**src/rtl/wb_trace_tx.sv**
```systemverilog
// Writeback trace transmitter: buffers committed register writes in a small FIFO
// and streams them out with a valid/ready handshake. Define WB_TRACE_DROP_CNT_EN to add Drop_Count.
module wb_trace_tx #(
   parameter int DEPTH = 4,
   parameter int SEQ_W = 8
) (
   input  logic             Clk,
   input  logic             Rst,
   input  logic             Cap_Valid,
   input  logic [31:0]      Cap_PC,
   input  logic [31:0]      Cap_Data,
   input  logic [4:0]       Cap_RegDst,
   output logic             Tx_Valid,
   input  logic             Tx_Ready,
   output logic [31:0]      Tx_PC,
   output logic [31:0]      Tx_Data,
   output logic [4:0]       Tx_RegDst,
   output logic [SEQ_W-1:0] Tx_Seq,
   output logic             Overflow
`ifdef WB_TRACE_DROP_CNT_EN
   ,
   output logic [15:0]      Drop_Count
`endif
);

   localparam int PTR_W = (DEPTH > 1) ? $clog2(DEPTH) : 1;
   localparam int CNT_W = PTR_W + 1;
   localparam logic [CNT_W-1:0] CNT_FULL = CNT_W'(DEPTH);
   localparam logic [CNT_W-1:0] CNT_ONE  = CNT_W'(1);

   typedef struct packed {
      logic [31:0]      pc;
      logic [31:0]      data;
      logic [4:0]       reg_dst;
      logic [SEQ_W-1:0] seq;
   } rec_t;

   rec_t             rec_mem [DEPTH];
   rec_t             head_rec;
   logic [PTR_W-1:0] wr_ptr;
   logic [PTR_W-1:0] rd_ptr;
   logic [CNT_W-1:0] count;
   logic [SEQ_W-1:0] seq_cnt;
   logic             cap_event;
   logic             full;
   logic             pop;
   logic             push;
   logic             drop;

   assign cap_event = Cap_Valid && (Cap_RegDst != 5'd0);
   assign full      = (count == CNT_FULL);
   assign Tx_Valid  = (count != '0);
   assign pop       = Tx_Valid && Tx_Ready;
   // When full, a same-cycle pop frees the head slot, which is exactly where wr_ptr points.
   assign push      = cap_event && (!full || pop);
   assign drop      = cap_event && full && !pop;

   always_ff @(posedge Clk) begin
      if (push) begin
         rec_mem[wr_ptr] <= '{pc: Cap_PC, data: Cap_Data, reg_dst: Cap_RegDst, seq: seq_cnt};
      end
   end

   always_ff @(posedge Clk or posedge Rst) begin
      if (Rst) begin
         wr_ptr   <= '0;
         rd_ptr   <= '0;
         count    <= '0;
         seq_cnt  <= '0;
         Overflow <= 1'b0;
      end else begin
         if (push) begin
            wr_ptr <= wr_ptr + 1'b1;
         end
         if (pop) begin
            rd_ptr <= rd_ptr + 1'b1;
         end
         if (push && !pop) begin
            count <= count + CNT_ONE;
         end else if (pop && !push) begin
            count <= count - CNT_ONE;
         end
         // Sequence advances on drops too so the consumer sees gaps.
         if (cap_event) begin
            seq_cnt <= seq_cnt + 1'b1;
         end
         if (drop) begin
            Overflow <= 1'b1;
         end
      end
   end

`ifdef WB_TRACE_DROP_CNT_EN
   always_ff @(posedge Clk or posedge Rst) begin
      if (Rst) begin
         Drop_Count <= 16'd0;
      end else if (drop && (Drop_Count != 16'hFFFF)) begin
         Drop_Count <= Drop_Count + 16'd1;
      end
   end
`endif

   // Outputs forced to zero while empty so reset and idle values are defined.
   assign head_rec  = rec_mem[rd_ptr];
   assign Tx_PC     = Tx_Valid ? head_rec.pc      : 32'd0;
   assign Tx_Data   = Tx_Valid ? head_rec.data    : 32'd0;
   assign Tx_RegDst = Tx_Valid ? head_rec.reg_dst : 5'd0;
   assign Tx_Seq    = Tx_Valid ? head_rec.seq     : '0;

endmodule
```
**config.mk**
```make
export PLATFORM = ihp-sg13g2
export DESIGN_NAME = wb_trace_tx
export DESIGN_NICKNAME = d
export VERILOG_FILES = /design/src/rtl/wb_trace_tx.sv
export SDC_FILE = /design/constraint.sdc
export NUM_CORES = 1
export LEC_CHECK = 0
export BUFFER_PORTS_ARGS = -buffer_cell sg13g2_buf_1
export CELL_PAD_IN_SITES_DETAIL_PLACEMENT = 1
export CELL_PAD_IN_SITES_GLOBAL_PLACEMENT = 1
export CORE_ASPECT_RATIO = 1.1
export CORE_MARGIN = 20
export CORE_UTILIZATION = 51
export DETAILED_ROUTE_END_ITERATION = 8
export GPL_TIMING_DRIVEN = 0
export HOLD_SLACK_MARGIN = 0.1
export PLACE_DENSITY = 0.82
export SETUP_SLACK_MARGIN = 0.02
export SYNTH_ARGS = -nofsm -noshare
export SYNTH_HDL_FRONTEND = slang
export SYNTH_SLANG_ARGS = --single-unit
```
**constraint.sdc**
```tcl
create_clock -name Clk -period 1.7 [get_ports Clk]
set_input_delay 0.17 -clock Clk [delete_from_list [all_inputs] [get_ports Clk]]
set_output_delay 0.17 -clock Clk [all_outputs]
set_load 0.01 [all_outputs]
```
After elaboration in Yosys (flattened, before gate mapping) --
Memory sizes are Yosys's and may differ from the RTL's. Index checks and enable logic that the tools add are counted.
Storage, ports and cells: bits in registers 16, RAM bits 308, input port bits 73, output and inout port bits 79, memories kept 1
Memories:
- rec_mem | depth 4, bits a word 77, rd ports 1, clocked after memory_dff 0, write ports 1, line 38 | rec_t rec_mem [DEPTH];
Operators by class: $add $sub $neg 5, equality and inequality tests 1, multiplexer cells 8, reductions and logical operators 14
Operators with widths (count):
- 32-bit 2-to-1 mux | 2
- 8-bit by 1-bit adder with 8-bit output, second input constant | 1
- 8-bit 2-to-1 mux | 1
- 1-bit logical AND | 7
- 3-bit 2-to-1 mux | 2
- 5-bit 2-to-1 mux | 1
- 5-bit nonzero test | 1
- 2-bit by 1-bit adder with 2-bit output, second input constant | 2
- 3-bit by 1-bit adder with 3-bit output, second input constant | 1
- 3-bit == test, second input constant | 1
- 1-bit zero test | 3
- 3-bit nonzero test | 1
- 3-bit by 1-bit subtractor with 3-bit output, second input constant | 1
- 1-bit 2-to-1 mux | 2
- 2-bit nonzero test | 1
- 1-bit logical OR | 1

Depth between registers and ports, before layout --
Gate-level depths: netlist of the first run.
word-level depth 8, gate-level depth with buffers 10, mapped depth without buffers 5

Least setup slack after synthesis of the first run --
Ideal clock, no wire load.
path type reg-to-reg, start register count[0], end memory rec_mem[1][46] (netlist name), library setup time 118 ps, data arrival time 1074 ps, required time 1582 ps, path slack 509 ps, cell stages (with the launch flop) 11, path buffers 5, clock period less this slack 1191 ps, cell sequence dfrbpq_1 -> buf_8 -> nor2_2 -> a221oi_1 -> buf_2 -> nand2_2 -> or2_1 -> buf_4 -> buf_16 -> buf_16 -> mux2_1
On the way: word-level cells in the longest chain between the ends 6, elaborated cells on any way between the ends 8, those cells by class 1 x eq/ne; 2 x mux; 5 x reduce/logical
Ends and longest elaborated chain:
- start, declared | line 42 | logic [CNT_W-1:0] count;
- start signal, assigned | line 79 | count <= count + CNT_ONE;
- start signal, assigned | line 81 | count <= count - CNT_ONE;
- 3-bit == test / 3-bit nonzero test (equally long branches) | line 51, 52
- 1-bit zero test / 1-bit logical AND (equally long branches) | line 55, 53
- 1-bit logical OR * | line 55 | assign push = cap_event && (!full || pop);
- 1-bit logical AND * | line 55
- 1-bit 2-to-1 mux * | line 59 | if (push) begin
- 1-bit 2-to-1 mux (not written as such) * | line 60 | rec_mem[wr_ptr] <= '{pc: Cap_PC, data: Cap_Data, reg_dst: Cap_RegDst, seq: seq_cnt};
- end, declared | line 38
Every way passes the cells marked *; elsewhere a longest branch is shown, timed or not.

Final worst setup path of the first run --
start register count[2], end memory rec_mem[1][63] (netlist name)
The elaborated chain is that of the path after synthesis.

==> run_results.csv, run 1 <==
group,metric,value,unit
grt,grt_pass1_wl,79.5,mm
die,core,51100,um2
critical_path,worstPathRequired,1.89,ns
place,place_ws,-0.450,ns
cts,clockRootBuffer,"buf_8",
power_and_ir_drop,p_seq_frac,0.483,
critical_path,cp_max_fo,8,
critical_path,cp.arrival,1.78,ns
job,max_cap_violations,0,
cts,worstSkewPairLatency,0.32,ns
die,dieHeight,280,um
synthesis,syn-instance-count,927,
sta,clock_skew,0.00546,ns
synthesis,yosysWarnings,1,
synthesis,synth-seq-cells,324,
cells_and_area,nFillCells,2671,
drt,wl_metal4,593,um
synthesis,synth-seq-area-share,0.594,
power_and_ir_drop,internal-power,26.8,mW
sta,hold_viol_final,0,
synthesis,avgSynthCellArea,28.8,um2
die,rows,62,
cts,cts_tree,"built",
sta,period_needed,1.58,ns
cells_and_area,n_antenna_cell,0,
grt,antenna_found_initial,0,
place,placed_cells,1446,
cts,h-tree-depth,3,
sta,finalCritPeriodShare,0.932,
cts,clockBufferDepth,3,
grt,grt_pass1_vias,10170,
critical_path,crit_path_start_kind,"flop",
grt,overflow,0,
drt,drt-initial-drc-count,316,
power_and_ir_drop,p_per_area,1010,nW/um2
synthesis,synth_cell_types,30,
grt,grtUsageTotal,0.0959,
power_and_ir_drop,clockPowerShare,0.195,
sta,fin_ws,0.116,ns
drt,wl_per_cell,33.8,um
die,dieArea,72400,um2
synthesis,synth_ff_type,"dfrbpq_1",
cts,cts_made_buffers,50,
drt,metal3_length,22.3,mm
sta,worstMarginPinSlew,0.325,ns
sta,setup_viol,0,
power_and_ir_drop,comb_power_share,0.321,
synthesis,syn_area,26700,um2
grt,grt_max_degree,9,
power_and_ir_drop,leakage,1200,nW
place,gp_congestion,0.509,
drt,wl,53.1,mm
power_and_ir_drop,switchingPower,7.95,mW
place,portBuffers,151,
sta,fin_hold_ws,0.125,ns
drt,via_count,8928,
cells_and_area,nets,1638,
sta,fmax,631,MHz
drt,drc_errors,0,
drt,ant_nets,0,
sta,drv_fanout,0,
critical_path,endpoint_kind,"flop",
outcome,status,"completed",
sta,slew_headroom,0.870,
cells_and_area,drive_above_1_share,0.104,
critical_path,worstSetupPathType,"reg -> reg",
die,ios,152,
cells_and_area,area_growth,28.6,%
cells_and_area,utilization,0.673,
die,start_util,0.523,
power_and_ir_drop,swShare,0.229,
drt,drt-metal2-wl,30.1,mm
drt,drt_pass1_iterations,6,
die,die_x,258,um
min_path,hold_path_class,"in -> reg",
cells_and_area,fin_cells,1571,
sta,drv_slew,0,
sta,rsz0062_at_grt,"false",
cts,clock_sinks,324,
drt,via_per_inst,5.68,
cts,clk_pin_slew,0.03,ns
place,hpwl,38.2,mm
die,n_tap_cell,0,
sta,tns,0,ns
power_and_ir_drop,peakVddDrop,29.2,mV
## critical path, stage by stage, from the launching register on
cell and delay [ns]:
dfrbpq_1 0.23, nor2b_2 0.14, a221oi_1 0.07, buf_2 0.12
nand2_2 0.05, or2_1 0.07, buf_4 0.12, buf_16 0.09
buf_4 0.15, buf_16 0.10, buf_4 0.13, mux2_1 0.18
## repair_timing
action | CTS | global route
setup buffers | 4 | 0
hold buffers | 63 | 1
endpoints found under the setup margin | 139 | 129
endpoints found under the hold margin | 249 | 1
pin swaps | 0 | 0
gates resized for setup | 65 | 32
cloned | 0 | 0
## power groups by stage
stage               logic, mW  clock network (mW)  registers [mW]
floorplan                7.86                   0            16.3
global placement         10.1                   0            16.7
detailed placement       10.7                   0            16.8
CTS                      11.2                6.82            16.8
global route             12.0                7.05            17.0
finish                   11.2                6.77            16.8
## cell usage in the layout (no fill, tap or decap), types with 31 or more instances in the layout
| cell type | n |
|---|---|
| dlygate4sd3_1 | 64 |
| buf_16 | 52 |
| buf_2 | 35 |
| mux2_1 | 307 |
| mux4_1 | 77 |
| nor2b_1 | 76 |
| buf_4 | 38 |
| dfrbpq_1 | 323 |
| buf_1 | 189 |
| buf_8 | 31 |
| tiehi | 308 |
## final cells by class
class,instances,area (um2),area share
timing repair buffer,280,2940,0.0856
clock inverter,1,10.9,0.000317
buffer,72,1040,0.0303
sequential,324,15900,0.462
clock buffer,57,2390,0.0695
tie,308,2240,0.0650
multi-input combinational,522,9850,0.286
inverter,7,38.1,0.00111
## stage by stage
step | instance area, um2 | power [mW]
global route | 34400 | 36.1
detailed placement | 30500 | 27.5
CTS | 34200 | 34.8
global placement | 30100 | 26.8
floorplan | 29000 | 24.2
finish | 34400 | 34.7
## cell families (layout without fill, tap and decap cells)
| family | count (synthesis) | after routing | share of synthesized area |
|---|---|---|---|
| mux | 384 | 384 | 0.318 |
| flops | 324 | 324 | 0.594 |
| simple gates | 115 | 115 | 0.0393 |
| buf+inv | 80 | 417 | 0.0380 |
| xor+xnor | 13 | 13 | 0.00706 |
| compound gates | 10 | 10 | 0.00360 |
| other cells | 1 | 308 | 0.000271 |
## registers in the layout, indices dropped and copies added, names as in the netlist
signal,count
rec_mem,308
Overflow,1
seq_cnt,8
count,3
wr_ptr,2
rd_ptr,2
## metal layers
metal | track usage | vias up | share of wire
Metal1 | - | 4702 | -
Metal2 | 0.246 | 4151 | 0.57
Metal3 | 0.147 | 73 | 0.42
Metal4 | 0.000602 | 2 | 0.011
Metal5 | 0 | - | 0.00047
## final timing paths
kind	to	cells after the start	slack, ns	startpoint
max	rec_mem[1][63]$_DFFE_PP_	11	0.12	count[2]$_DFFE_PP0P_
min	rec_mem[3][12]$_DFFE_PP_	2	0.13	Cap_RegDst[4]
max reg2reg	rec_mem[1][63]$_DFFE_PP_	11	0.12	count[2]$_DFFE_PP0P_
min reg2reg	rec_mem[0][6]$_DFFE_PP_	2	0.31	rec_mem[0][6]$_DFFE_PP_
max in group asynchronous	seq_cnt[1]$_DFFE_PP0P_	4	0.91	Rst
min in group asynchronous	seq_cnt[6]$_DFFE_PP0P_	2	0.15	Rst
## synthesized netlist by cell type, drive strengths merged, types with 5 or more instances
cell,number,area share
nor3,5,0.0020
nand2,8,0.0023
nor2b,78,0.026
xnor2,10,0.0054
buf,73,0.037
o21ai,6,0.0020
mux2,307,0.21
mux4,77,0.11
nand3,5,0.0017
inv,7,0.0014
dfrbpq,324,0.59
nor2,5,0.0015
Power figures use the tool's default switching activity.
==> inputs of run 2 (changes only) <==
- BUFFER_PORTS_ARGS: -buffer_cell sg13g2_buf_1 -> default
- CORE_UTILIZATION: 51 -> 54
- CTS_CLUSTER_SIZE: default -> 8
- DONT_BUFFER_PORTS: default -> 1
==> run 2 against run 1 <==
  * Power shrank 1.6%
  * Final cell count shrank 8.5%
  * Sequential power is essentially flat
  * Largest cell class unchanged
==> run_results.csv, run 2 (synthesis gave the netlist of run 1 again) <==
group,metric,value,unit
place,portBuffers,0,
grt,grt_max_degree,11,
cts,h-tree-depth,3,
die,core,48800,um2
drt,via_count,8510,
critical_path,worstSetupPathType,"reg -> reg",
cells_and_area,fin_cells,1438,
drt,wl_metal4,515,um
cts,clockBufferDepth,3,
grt,grtUsageTotal,0.0968,
critical_path,cp_num_buf_inv,14,
grt,overflow,0,
cells_and_area,n_antenna_cell,0,
sta,rsz0062_at_grt,"true",
cells_and_area,area_growth,26.1,%
cells_and_area,regMostFlops,"rec_mem",
critical_path,cpPeakStageDelay,0.19,ns
min_path,hold_path_class,"in -> reg",
sta,period_needed,1.68,ns
power_and_ir_drop,peakVddDrop,19.5,mV
critical_path,path_common_cell,"buf_1",
power_and_ir_drop,p_total,34.2,mW
cells_and_area,drive_above_1_share,0.122,
die,dieArea,68900,um2
die,die_x,252,um
cts,cts_tree,"built",
sta,finalCritPeriodShare,0.989,
critical_path,cp_max_fo,8,
sta,drv_fanout,0,
drt,ant_nets,0,
die,rows,61,
critical_path,cp_top_family,"buffers and inverters",
job,max_cap_violations,0,
drt,drt-initial-drc-count,255,
sta,setup_viol,0,
cells_and_area,multi_input_area,9880,um2
die,ios,152,
cts,worstSkewPairLatency,0.32,ns
cells_and_area,largest_reg_flops,308,
cells_and_area,largestRegisters,"rec_mem x308, seq_cnt x8, count x3",
grt,antenna_found_initial,0,
die,n_tap_cell,0,
critical_path,crit_path_start_kind,"flop",
drt,wl_per_cell,35.8,um
drt,drc_errors,0,
sta,slew_headroom,0.866,
cts,clk_pin_slew,0.03,ns
critical_path,cp_cell_sequence,"buf_8 -> buf_16 -> nor2_2 -> a221oi_1 -> buf_2 -> buf_1 -> buf_1 -> buf_1 -> buf_1 -> buf_1 -> buf_1 -> buf_1 -> buf_1 -> buf_1 -> buf_1 -> buf_2 -> xor2_1",
cells_and_area,layout_commonest_cell,"dfrbpq_1",
grt,grt_pass1_wl,76.1,mm
cts,cts_made_buffers,50,
sta,fin_hold_ws,0.144,ns
critical_path,endpoint_kind,"flop",
cells_and_area,layout_common_cells,"322 x dfrbpq_1, 308 x tiehi, 307 x mux2_1, 77 x mux4_1, 71 x dlygate4sd3_1",
sta,worstMarginPinSlew,0.337,ns
cts,clockRootBuffer,"buf_8",
sta,hold_viol_final,0,
drt,via_per_inst,5.92,
critical_path,cp_slowest_cell,"dfrbpq_1",
drt,drt_pass1_iterations,4,
cells_and_area,utilization,0.691,
sta,tns,0,ns
power_and_ir_drop,p_per_area,1010,nW/um2
place,placed_cells,1294,
critical_path,cp.arrival,1.87,ns
drt,metal3_length,22.5,mm
power_and_ir_drop,leakage,1120,nW
drt,wl,51.5,mm
sta,fmax,595,MHz
die,dieHeight,273,um
grt,grt_pass1_vias,9689,
drt,drt-metal2-wl,28.5,mm
sta,drv_slew,0,
cells_and_area,seqCellArea,15900,um2
die,start_util,0.548,
cts,clock_sinks,324,
place,gp_congestion,0.519,
cells_and_area,nFillCells,2423,
cells_and_area,nets,1505,
place,hpwl,36.3,mm
sta,clock_skew,0.00802,ns
outcome,status,"completed",
critical_path,worstPathRequired,1.89,ns
-- run 2: cell count changes in the layout (fill, tap and decap cells not counted), sizes merged --
cell         previous run  this run
buf                   345       205
dlygate4sd3            64        71
-- run 2: area by class of cell --
type                       instances  share of cell area
sequential                       324               0.471
multi-input combinational        522               0.293
clock buffer                      57              0.0709
tie                              308              0.0663
timing repair buffer             147              0.0658
buffer                            72              0.0319
inverter                           7             0.00113
clock inverter                     1            0.000323
-- run 2: stage by stage --
stage / instance area (um2) / worst slack [ns]
after global routing: 33700 / -0.104
final: 33700 / 0.0188
after detailed placement: 29400 / -0.515
after floorplan: 29000 / 0.509
after CTS: 33300 / 0.00349
after global placement: 29000 / 0.0195
-- run 2: worst min-delay path, stage by stage --
cell	delay (ns)
nand2_1	0.04
mux2_1	0.11
o21ai_1	0.04
o21ai_1	0.05
-- run 2: timing repair --
item,CTS,global route
setup buffers,3,12
hold buffers,71,0
hold endpoints to repair,280,0
pin swaps,1,3
gates resized for setup,84,44
setup endpoints to repair,309,240
-- run 2: report_power, final --
part,internal [mW],total (mW),switching (mW)
clock,4.47,6.77,2.30
sequential,15.5,16.8,1.32
combinational,6.54,10.6,4.09
-- run 2: routing by layer --
layer	GRT usage	vias to the layer above	part of all wire
Metal2	0.245	4018	0.55
Metal3	0.153	60	0.44
Metal1	-	4432	-
Metal5	0	-	0
Metal4	0.000515	0	0.010
-- run 2: final timing paths --
| check | startpoint | end | depth (start not counted) | slack (ns) |
|---|---|---|---|---|
| setup reg to reg | count[0]$_DFFE_PP0P_ | wr_ptr[0]$_DFFE_PP0P_ | 17 | 0.02 |
| hold / removal | Tx_Ready | count[0]$_DFFE_PP0P_ | 4 | 0.14 |
| min in group asynchronous | Rst | seq_cnt[4]$_DFFE_PP0P_ | 2 | 0.47 |
| hold reg to reg | rec_mem[0][6]$_DFFE_PP_ | rec_mem[0][6]$_DFFE_PP_ | 2 | 0.29 |
| max in group asynchronous | Rst | seq_cnt[2]$_DFFE_PP0P_ | 4 | 0.61 |
| setup / recovery | count[0]$_DFFE_PP0P_ | wr_ptr[0]$_DFFE_PP0P_ | 17 | 0.02 |
